`src/rtl/hazard_sched_ctrl_if.sv`:
```
// Signal bundle between the RV32I pipeline datapath (master) and the hazard/scheduling controller (slave).
// Mul/div handshake: MdStart_E is a level held while the op sits in EX; MdDone is a one-cycle pulse, and the op retires in the cycle where both are high.
interface hazard_sched_ctrl_if #(
  parameter int REG_ADDR_WIDTH = 5,
  parameter int CNT_WIDTH      = 32
);
  logic [REG_ADDR_WIDTH-1:0] Rs1_D, Rs2_D, Rs1_E, Rs2_E, Rd_E, Rd_M, Rd_W;
  logic                      RegWrite_M, RegWrite_W, Load_E, PCSrc_E, MdStart_E, MdDone;
  logic [1:0]                ForwardA_E, ForwardB_E;
  logic                      Stall_F, Stall_D, Stall_E;
  logic                      Flush_D, Flush_E, Flush_M;
  logic                      MdBusy, MdTimeout;
  logic [CNT_WIDTH-1:0]      StallCount;
  logic                      md_state;

  modport master (
    output Rs1_D, Rs2_D, Rs1_E, Rs2_E, Rd_E, Rd_M, Rd_W,
    output RegWrite_M, RegWrite_W, Load_E, PCSrc_E, MdStart_E, MdDone,
    input  ForwardA_E, ForwardB_E, Stall_F, Stall_D, Stall_E,
    input  Flush_D, Flush_E, Flush_M, MdBusy, MdTimeout, StallCount, md_state
  );

  modport slave (
    input  Rs1_D, Rs2_D, Rs1_E, Rs2_E, Rd_E, Rd_M, Rd_W,
    input  RegWrite_M, RegWrite_W, Load_E, PCSrc_E, MdStart_E, MdDone,
    output ForwardA_E, ForwardB_E, Stall_F, Stall_D, Stall_E,
    output Flush_D, Flush_E, Flush_M, MdBusy, MdTimeout, StallCount, md_state
  );
endinterface

```
`src/rtl/hazard_sched_ctrl.sv`:
```
// Hazard and scheduling control for the 5-stage RV32I pipeline: forwarding, load-use stall,
// branch flush, mul/div sequencing with watchdog, and a saturating stall-cycle counter.
module hazard_sched_ctrl #(
  parameter int REG_ADDR_WIDTH = 5,
  parameter int MD_TIMEOUT     = 64,
  parameter int CNT_WIDTH      = 32
) (
  input  logic               clk,
  input  logic               rst,
  hazard_sched_ctrl_if.slave hz
);

  localparam int TW = $clog2(MD_TIMEOUT);

  typedef enum logic {S_RUN = 1'b0, S_BUSY = 1'b1} state_t;

  state_t               state;
  logic [TW-1:0]        md_cnt;
  logic                 md_timeout;
  logic [CNT_WIDTH-1:0] stall_count;

  logic       lw_stall;
  logic       stall_f, stall_d, stall_e;
  logic       flush_d, flush_e, flush_m;
  logic [1:0] fwd_a, fwd_b;

  always_comb begin
    fwd_a = 2'b00;
    fwd_b = 2'b00;
    if (hz.RegWrite_M && hz.Rd_M != REG_ADDR_WIDTH'(0) && hz.Rd_M == hz.Rs1_E)
      fwd_a = 2'b10;
    else if (hz.RegWrite_W && hz.Rd_W != REG_ADDR_WIDTH'(0) && hz.Rd_W == hz.Rs1_E)
      fwd_a = 2'b01;
    if (hz.RegWrite_M && hz.Rd_M != REG_ADDR_WIDTH'(0) && hz.Rd_M == hz.Rs2_E)
      fwd_b = 2'b10;
    else if (hz.RegWrite_W && hz.Rd_W != REG_ADDR_WIDTH'(0) && hz.Rd_W == hz.Rs2_E)
      fwd_b = 2'b01;
  end

  assign lw_stall = hz.Load_E && (hz.Rd_E != REG_ADDR_WIDTH'(0)) &&
                    ((hz.Rd_E == hz.Rs1_D) || (hz.Rd_E == hz.Rs2_D));

  // In BUSY the EX slot belongs to the mul/div op, so branch and load-use are not evaluated.
  always_comb begin
    stall_f = 1'b0;
    stall_d = 1'b0;
    stall_e = 1'b0;
    flush_d = 1'b0;
    flush_e = 1'b0;
    flush_m = 1'b0;
    if (!rst) begin
      if (state == S_BUSY) begin
        stall_f = ~hz.MdDone;
        stall_d = ~hz.MdDone;
        stall_e = ~hz.MdDone;
        flush_m = ~hz.MdDone;
      end else if (hz.PCSrc_E) begin
        flush_d = 1'b1;
        flush_e = 1'b1;
      end else if (hz.MdStart_E && !hz.MdDone) begin
        stall_f = 1'b1;
        stall_d = 1'b1;
        stall_e = 1'b1;
        flush_m = 1'b1;
      end else if (lw_stall) begin
        stall_f = 1'b1;
        stall_d = 1'b1;
        flush_e = 1'b1;
      end
    end
  end

  always_ff @(posedge clk) begin
    if (rst) begin
      state       <= S_RUN;
      md_cnt      <= '0;
      md_timeout  <= 1'b0;
      stall_count <= '0;
    end else begin
      if (stall_f && (stall_count != '1))
        stall_count <= stall_count + 1'b1;
      case (state)
        S_RUN: begin
          if (!hz.PCSrc_E && hz.MdStart_E && !hz.MdDone) begin
            state  <= S_BUSY;
            md_cnt <= '0;
          end
        end
        S_BUSY: begin
          if (hz.MdDone) begin
            state <= S_RUN;
          end else if (md_cnt == TW'(MD_TIMEOUT - 1)) begin
            // Watchdog abort: release the pipeline and latch the error until reset.
            md_timeout <= 1'b1;
            state      <= S_RUN;
          end else begin
            md_cnt <= md_cnt + 1'b1;
          end
        end
        default: state <= S_RUN;
      endcase
    end
  end

  assign hz.ForwardA_E = rst ? 2'b00 : fwd_a;
  assign hz.ForwardB_E = rst ? 2'b00 : fwd_b;
  assign hz.Stall_F    = stall_f;
  assign hz.Stall_D    = stall_d;
  assign hz.Stall_E    = stall_e;
  assign hz.Flush_D    = flush_d;
  assign hz.Flush_E    = flush_e;
  assign hz.Flush_M    = flush_m;
  assign hz.MdBusy     = !rst && (state == S_BUSY);
  assign hz.MdTimeout  = !rst && md_timeout;
  assign hz.StallCount = rst ? CNT_WIDTH'(0) : stall_count;
  assign hz.md_state   = (state == S_BUSY);

endmodule

```
`src/flat_wrapper.sv`:
```
// flat-port wrapper written by rule: the top's interface ports become plain ports
module hazard_sched_ctrl_flat 
#(
  parameter int REG_ADDR_WIDTH = 5,
  parameter int MD_TIMEOUT     = 64,
  parameter int CNT_WIDTH      = 32
)
  (clk, rst, hz_Rs1_D, hz_Rs2_D, hz_Rs1_E, hz_Rs2_E, hz_Rd_E, hz_Rd_M, hz_Rd_W, hz_RegWrite_M, hz_RegWrite_W, hz_Load_E, hz_PCSrc_E, hz_MdStart_E, hz_MdDone, hz_ForwardA_E, hz_ForwardB_E, hz_Stall_F, hz_Stall_D, hz_Stall_E, hz_Flush_D, hz_Flush_E, hz_Flush_M, hz_MdBusy, hz_MdTimeout, hz_StallCount, hz_md_state);
  hazard_sched_ctrl_if #(.REG_ADDR_WIDTH(REG_ADDR_WIDTH), .CNT_WIDTH(CNT_WIDTH)) hz_i ();
  input  logic clk;
  input  logic rst;
  input wire logic [$bits(hz_i.Rs1_D)-1:0] hz_Rs1_D;
  input wire logic [$bits(hz_i.Rs2_D)-1:0] hz_Rs2_D;
  input wire logic [$bits(hz_i.Rs1_E)-1:0] hz_Rs1_E;
  input wire logic [$bits(hz_i.Rs2_E)-1:0] hz_Rs2_E;
  input wire logic [$bits(hz_i.Rd_E)-1:0] hz_Rd_E;
  input wire logic [$bits(hz_i.Rd_M)-1:0] hz_Rd_M;
  input wire logic [$bits(hz_i.Rd_W)-1:0] hz_Rd_W;
  input wire logic [$bits(hz_i.RegWrite_M)-1:0] hz_RegWrite_M;
  input wire logic [$bits(hz_i.RegWrite_W)-1:0] hz_RegWrite_W;
  input wire logic [$bits(hz_i.Load_E)-1:0] hz_Load_E;
  input wire logic [$bits(hz_i.PCSrc_E)-1:0] hz_PCSrc_E;
  input wire logic [$bits(hz_i.MdStart_E)-1:0] hz_MdStart_E;
  input wire logic [$bits(hz_i.MdDone)-1:0] hz_MdDone;
  output wire logic [$bits(hz_i.ForwardA_E)-1:0] hz_ForwardA_E;
  output wire logic [$bits(hz_i.ForwardB_E)-1:0] hz_ForwardB_E;
  output wire logic [$bits(hz_i.Stall_F)-1:0] hz_Stall_F;
  output wire logic [$bits(hz_i.Stall_D)-1:0] hz_Stall_D;
  output wire logic [$bits(hz_i.Stall_E)-1:0] hz_Stall_E;
  output wire logic [$bits(hz_i.Flush_D)-1:0] hz_Flush_D;
  output wire logic [$bits(hz_i.Flush_E)-1:0] hz_Flush_E;
  output wire logic [$bits(hz_i.Flush_M)-1:0] hz_Flush_M;
  output wire logic [$bits(hz_i.MdBusy)-1:0] hz_MdBusy;
  output wire logic [$bits(hz_i.MdTimeout)-1:0] hz_MdTimeout;
  output wire logic [$bits(hz_i.StallCount)-1:0] hz_StallCount;
  output wire logic [$bits(hz_i.md_state)-1:0] hz_md_state;
  assign hz_i.Rs1_D = hz_Rs1_D;
  assign hz_i.Rs2_D = hz_Rs2_D;
  assign hz_i.Rs1_E = hz_Rs1_E;
  assign hz_i.Rs2_E = hz_Rs2_E;
  assign hz_i.Rd_E = hz_Rd_E;
  assign hz_i.Rd_M = hz_Rd_M;
  assign hz_i.Rd_W = hz_Rd_W;
  assign hz_i.RegWrite_M = hz_RegWrite_M;
  assign hz_i.RegWrite_W = hz_RegWrite_W;
  assign hz_i.Load_E = hz_Load_E;
  assign hz_i.PCSrc_E = hz_PCSrc_E;
  assign hz_i.MdStart_E = hz_MdStart_E;
  assign hz_i.MdDone = hz_MdDone;
  assign hz_ForwardA_E = hz_i.ForwardA_E;
  assign hz_ForwardB_E = hz_i.ForwardB_E;
  assign hz_Stall_F = hz_i.Stall_F;
  assign hz_Stall_D = hz_i.Stall_D;
  assign hz_Stall_E = hz_i.Stall_E;
  assign hz_Flush_D = hz_i.Flush_D;
  assign hz_Flush_E = hz_i.Flush_E;
  assign hz_Flush_M = hz_i.Flush_M;
  assign hz_MdBusy = hz_i.MdBusy;
  assign hz_MdTimeout = hz_i.MdTimeout;
  assign hz_StallCount = hz_i.StallCount;
  assign hz_md_state = hz_i.md_state;
  hazard_sched_ctrl #(.REG_ADDR_WIDTH(REG_ADDR_WIDTH), .MD_TIMEOUT(MD_TIMEOUT), .CNT_WIDTH(CNT_WIDTH)) u_core (.clk(clk), .rst(rst), .hz(hz_i));
endmodule
```
`config.mk`:
```
export PLATFORM = ihp-sg13g2
export DESIGN_NAME = hazard_sched_ctrl_flat
export DESIGN_NICKNAME = d
export VERILOG_FILES = /design/src/rtl/hazard_sched_ctrl_if.sv /design/src/rtl/hazard_sched_ctrl.sv /design/src/flat_wrapper.sv
export SDC_FILE = /design/constraint.sdc
export NUM_CORES = 1
export LEC_CHECK = 0
export BUFFER_PORTS_ARGS = -buffer_cell sg13g2_buf_4
export CORE_MARGIN = 20
export CORE_UTILIZATION = 55
export CTS_BUF_LIST = sg13g2_buf_2 sg13g2_buf_4 sg13g2_buf_8
export CTS_CLUSTER_DIAMETER = 200
export CTS_CLUSTER_SIZE = 7
export DETAILED_ROUTE_END_ITERATION = 7
export HOLD_SLACK_MARGIN = 0.12
export PLACE_DENSITY = 0.81
export SYNTH_ARGS = -nofsm -noshare
export SYNTH_HDL_FRONTEND = slang
export SYNTH_SLANG_ARGS = --single-unit
export TNS_END_PERCENT = 10
```
`constraint.sdc`:
```
create_clock -name clk -period 1.8 [get_ports clk]
set_input_delay 0.45 -clock clk [delete_from_list [all_inputs] [get_ports clk]]
set_output_delay 0.45 -clock clk [all_outputs]
set_load 0.05 [all_outputs]
```
==> flow_summary.ini, run 1 <==
[pwr]
ir_drop_mv = 5.14
powerDensity_mw_per_mm2 = 268
p_leak_nw = 157
fin_total_pwr_mw = 1.82

[worst_setup_path]
critical_path_class = primary input to output port
worstPathCellList = buf_4, xnor2_1, nand3_1, nor4_1, nor2b_1, buf_4
reg2reg_from = u_core.stall_count[0]
cpPeakStageDelay_ps = 260
r2r-end = u_core.stall_count[13]
reg2reg_depth = 6
worstPathArrival_ps = 1300
critPathMaxFanout = 3
crit_slowest_cell = nor4_1
crit_path_end_kind = output port
reg2reg_slack_ps = 150
path_buf_inv = 2
critical_path_cell_count = 6
crit_path_end = hz_ForwardB_E[1]
cpLargestDelayFamily = simple AND/OR/NAND/NOR gates
cp-start-kind = primary input
crit_path_start = hz_Rd_M[2]
crit_top_cell = buf_4
crit_required_ps = 1350

[timing]
period_share_pct = 97.2
fin_tns_setup_ps = 0
fanout_violations = 0
fin_skew_ps = 5.09
rsz0062_at_grt = no
fmax_ghz = 0.572
slew_headroom_pct = 87.7
fin_ws_ps = 50.6
setup_viol = 0
hold_viol = 0
fin_crit_ps = 1750
maxSlewViolCount = 0
tightestPinTransition_ps = 308

[grt]
grt_pass1_wl_um = 17900
antenna_found_initial = 0
grt_pass1_vias = 2839
track_usage_pct = 8.66
grt_max_degree = 9
grt_overflow = 0

[floorplanning]
std_cell_rows = 24
core_area_mm2 = 0.00867
die_h_um = 136
die-area_mm2 = 0.0184
io_pins = 88
n_tap_cell = 0
initial_core_util_pct = 58.2
die-width_um = 136

[detailed_routing]
antenna_left = 0
num_vias = 2726
wl_um = 11200
route.detailed.drc = 0
viasPerCell = 5.67
drt-pass1-iter-count = 4
wl_per_cell_um = 23.3
dr.first_iter.drc_count = 117

[synth]
synth_area_leaders = dfrbpq_1 (39%), xor2_1 (7.5%), nor2_1 (6.5%)
synth.top_cell.area_share_pct = 38.8
synth_area_per_cell_um2 = 14.8
syn-cell-area_mm2 = 0.00505
synth_seq_cells = 40
synth_most_common_cell = nor2_1
yosys_warnings = 1
ys_top_cells_by_count = nor2_1 (45), dfrbpq_1 (40), nor2b_1 (29)
ys_types = 32
synth_ff_type = dfrbpq_1
yosysSeqAreaShare_pct = 38.8
netlist_instances = 341
synth_top_cell_by_area = dfrbpq_1

[placed_design]
port_buffers = 87
place_ws_ps = 6.93
dp_hpwl_um = 9480
routabilityCongestion = 0.589

[clock_network]
clkSinkCount = 40
clockRootBuffer = buf_4
insertion_delay_ps = 230
cts_made_buffers = 9
clockBufferDepth = 2
cts_tree = built
htreeDepth = 3
clk_pin_slew_ps = 40
ctsHoldBuffers = 0

[finish]
finalNetCount = 526
drive_gt1_share_pct = 22.9
area_delta_synth_final_pct = 34.3
antennaDiodeCount = 0
utilization_pct = 78.2

[outcome]
status = finished, final reports clean

[hold_path]
hold_path.class = flip-flop to flip-flop

[job]
maxCapViolations = 0
==> through the flow <==
step                      std cells  instance area [um^2]  hold WS, ps
after floorplan                 380                  5380          260
after global placement          472                  6620          290
after detailed placement        472                  6620          297
after CTS                       481                  6760          309
after global routing            481                  6780          334
final                           481                  6780          306
==> worst min-delay path by stage <==
| stage | start | endpoint | slack [ps] | cells past startpoint |
|---|---|---|---|---|
| floorplan | u_core.md_timeout | u_core.md_timeout | 260 | 2 |
| global placement | u_core.stall_count[27] | u_core.stall_count[27] | 290 | 2 |
| detailed placement | u_core.stall_count[27] | u_core.stall_count[27] | 300 | 2 |
| CTS | u_core.stall_count[27] | u_core.stall_count[27] | 310 | 2 |
| global route | u_core.md_timeout | u_core.md_timeout | 330 | 2 |
| finish | u_core.stall_count[27] | u_core.stall_count[27] | 310 | 2 |
==> layer usage <==
metal	up-vias	track usage (%)	wire (um)
Metal3	61	13.4	4930
Metal4	0	0.130	292
Metal5	-	0	0
Metal2	1212	22.2	6000
Metal1	1453	-	-
==> registers in the layout, indices dropped and copies added (netlist names) <==
name / count
u_core.hz.md_state: 1
u_core.stall_count: 32
u_core.md_timeout: 1
u_core.md_cnt: 6
==> repair_timing <==
action | CTS | global route
hold endpoints to repair | 0 | 0
setup endpoints to repair | 0 | 3
setup buffers | 0 | 0
gates resized for setup | 0 | 3
==> cell usage in the layout, fill, tap and decap left out, drive strengths merged <==
cell type    n
nand3       18
or3          5
a221oi       2
a21oi       26
or4          6
dfrbpq      40
nor3        17
xor2        26
a22oi        2
nor2b       29
and3         2
a21o         2
nand2b       3
inv         12
tiehi       40
or2          5
o21ai       13
nor2        45
and4         5
nand4       10
mux2         5
nand3b       4
nand2       12
buf        117
nor4        12
and2         2
xnor2       21
==> tightest hold or removal path, stage by stage (launching register included) <==
cell and delay [ps]:
dfrbpq_1 190, a21oi_1 50, nor3_1 40
==> logic make-up (layout without fill, tap and decap cells) <==
kind of cell,after synthesis,count (layout),share of synthesized area [%]
XOR/XNOR,47,47,13.5
AO/OA/AOI/OAI,45,45,8.63
flip-flops,40,40,38.8
other,1,40,0.144
multiplexers,5,5,1.80
buffers and inverters,28,129,3.92
AND/OR/NAND/NOR,175,175,33.2
==> report_power, final <==
group	total, mW	switching, mW	internal (mW)
clock	0.379	0.196	0.183
sequential	1.22	0.00851	1.21
combinational	0.217	0.114	0.103
==> cell type report <==
type | instances | area (um^2)
Clock buffer | 9 | 131
Fill cell | 409 | 1890
Timing Repair Buffer | 108 | 1430
Inverter | 12 | 67.1
Tie cell | 40 | 290
Multi-Input combinational cell | 272 | 2900
Sequential cell | 40 | 1960
(Power assumes the default switching activity.)
==> run 2, diff against run 1 <==
--- a/config.mk
+++ b/config.mk
@@ -15,4 +15,5 @@
 export HOLD_SLACK_MARGIN = 0.12
 export PLACE_DENSITY = 0.81
+export SLEW_MARGIN = 20
 export SYNTH_ARGS = -nofsm -noshare
 export SYNTH_HDL_FRONTEND = slang
==> constraint.sdc (replaced) <==
create_clock -name clk -period 1.95 [get_ports clk]
set_input_delay 0.4875 -clock clk [delete_from_list [all_inputs] [get_ports clk]]
set_output_delay 0.4875 -clock clk [all_outputs]
set_load 0.01 [all_outputs]
==> run 2 against run 1 <==
Final area shrank 0.24%. Non-clock buffer count grew 2. Flip-flop and latch count unchanged. Sequential share of layout area rose by 0.070 points. Clock skew is 1.5 ps lower. Cell count rose by 0.42%. Combinational power down 16%. Wire length is 1.9% lower. Setup slack better by 110 ps. Sequential power is 7% lower. Total power shrank 8.9%. Utilization fell by 0.19 points.
==> flow_summary.ini, run 2 (synthesis results as in run 1) <==
[detailed_routing]
num_vias = 2721
drt-pass1-iter-count = 4
wl_metal3_um = 4730
viasPerCell = 5.63
route.detailed.drc = 0
antenna_left = 0
dr_wl_metal4_um = 210
wl_per_cell_um = 22.8
metal2Wirelength_um = 6070
highest_layer = Metal4
dr.first_iter.drc_count = 170
wl_um = 11000

[clock_network]
clk_pin_slew_ps = 40
clockBufferDepth = 2
cts_made_buffers = 9
insertion_delay_ps = 220
cts_tree = built
clockRootBuffer = buf_4
htreeDepth = 3
ctsHoldBuffers = 0
cts_resized = 0
cts_setup_buffers = 0
clkSinkCount = 40

[job]
maxCapViolations = 0

[worst_setup_path]
crit_slowest_cell = or4_1
worstPathArrival_ps = 1300
cpPeakStageDelay_ps = 200
critPathMaxFanout = 3
critical_path_class = primary input to output port
cp-start-kind = primary input
worstPathCellList = buf_4, or4_1, o21ai_1, nor4_1, nor4_1, buf_4
crit_required_ps = 1460
crit_path_end_kind = output port

[timing]
hold_viol = 0
slew_headroom_pct = 87.0
fmax_ghz = 0.559
maxSlewViolCount = 0
rsz0062_at_grt = no
fanout_violations = 0
fin_skew_ps = 3.57
fin_tns_setup_ps = 0
fin_crit_ps = 1790
setup_viol = 0
tightestPinTransition_ps = 327
period_share_pct = 91.7

[finish]
regMostFlops = u_core.stall_count
area_delta_synth_final_pct = 33.9
layout_common_cells = buf_4 (96), nor2_1 (45), dfrbpq_1 (40), tiehi (40), nor2b_1 (29)
final_common_cell = buf_4
finalNetCount = 528
utilization_pct = 78.0
antennaDiodeCount = 0
drive_gt1_share_pct = 21.5
reg.largest.list = u_core.stall_count (32), u_core.md_cnt (6)
largest_register_ffs = 32

[floorplanning]
std_cell_rows = 24
io_pins = 88
die_h_um = 136
core_area_mm2 = 0.00867
initial_core_util_pct = 58.2
die-area_mm2 = 0.0184
die-width_um = 136
n_tap_cell = 0

[placed_design]
routabilityCongestion = 0.596
dp_hpwl_um = 9290
port_buffers = 87

[grt]
grt_pass1_wl_um = 17400
grt_pass1_vias = 2729
grt_max_degree = 9
grt_overflow = 0
track_usage_pct = 8.52
antenna_found_initial = 0

[outcome]
status = finished, final reports clean

[pwr]
ir_drop_mv = 3.05
powerDensity_mw_per_mm2 = 245
p_leak_nw = 163

[hold_path]
hold_path.class = flip-flop to flip-flop
[run 2: final cells by class]
type / count / area, um^2
Tie cell: 40 / 290
Timing Repair Buffer: 110 / 1430
Sequential cell: 40 / 1960
Clock buffer: 9 / 131
Multi-Input combinational cell: 272 / 2880
Fill cell: 388 / 1910
Inverter: 12 / 65.3
[run 2: worst max-delay path: cells and delay by family]
family          cells  cell delay, ps
compound gates      1             120
simple gates        3             480
buf+inv             2             220
[run 2: per-layer routing]
metal,track usage (%),up-vias
Metal5,0,-
Metal2,22.6,1216
Metal1,-,1457
Metal4,0,0
Metal3,12.7,48
[run 2: where the power goes]
group / switching, mW / internal [mW]
clock: 0.178 / 0.169
combinational: 0.0875 / 0.0944
sequential: 0.00739 / 1.12
[run 2: path summary, 6_finish.rpt]
check / startpoint / cells after the start / to / slack, ps
hold reg to reg: u_core.md_timeout / 2 / u_core.md_timeout / 290
hold / removal: u_core.md_timeout / 2 / u_core.md_timeout / 290
setup / recovery: hz_Rd_M[2] / 6 / hz_ForwardB_E[0] / 160
setup reg to reg: u_core.stall_count[0] / 6 / u_core.stall_count[14] / 280
[run 2: stage by stage]
stage          power, mW  hold WS [ps]  std cells  instance area [um^2]  worst slack [ps]
2_1_floorplan       1.23           260        380                  5330               117
3_3_place_gp        1.32           273        474                  6630               164
3_5_place_dp        1.32           274        474                  6630               154
4_1_cts             1.67           286        483                  6760               152
5_1_grt             1.72           294        483                  6760               113
6_report            1.66           290        483                  6760               161
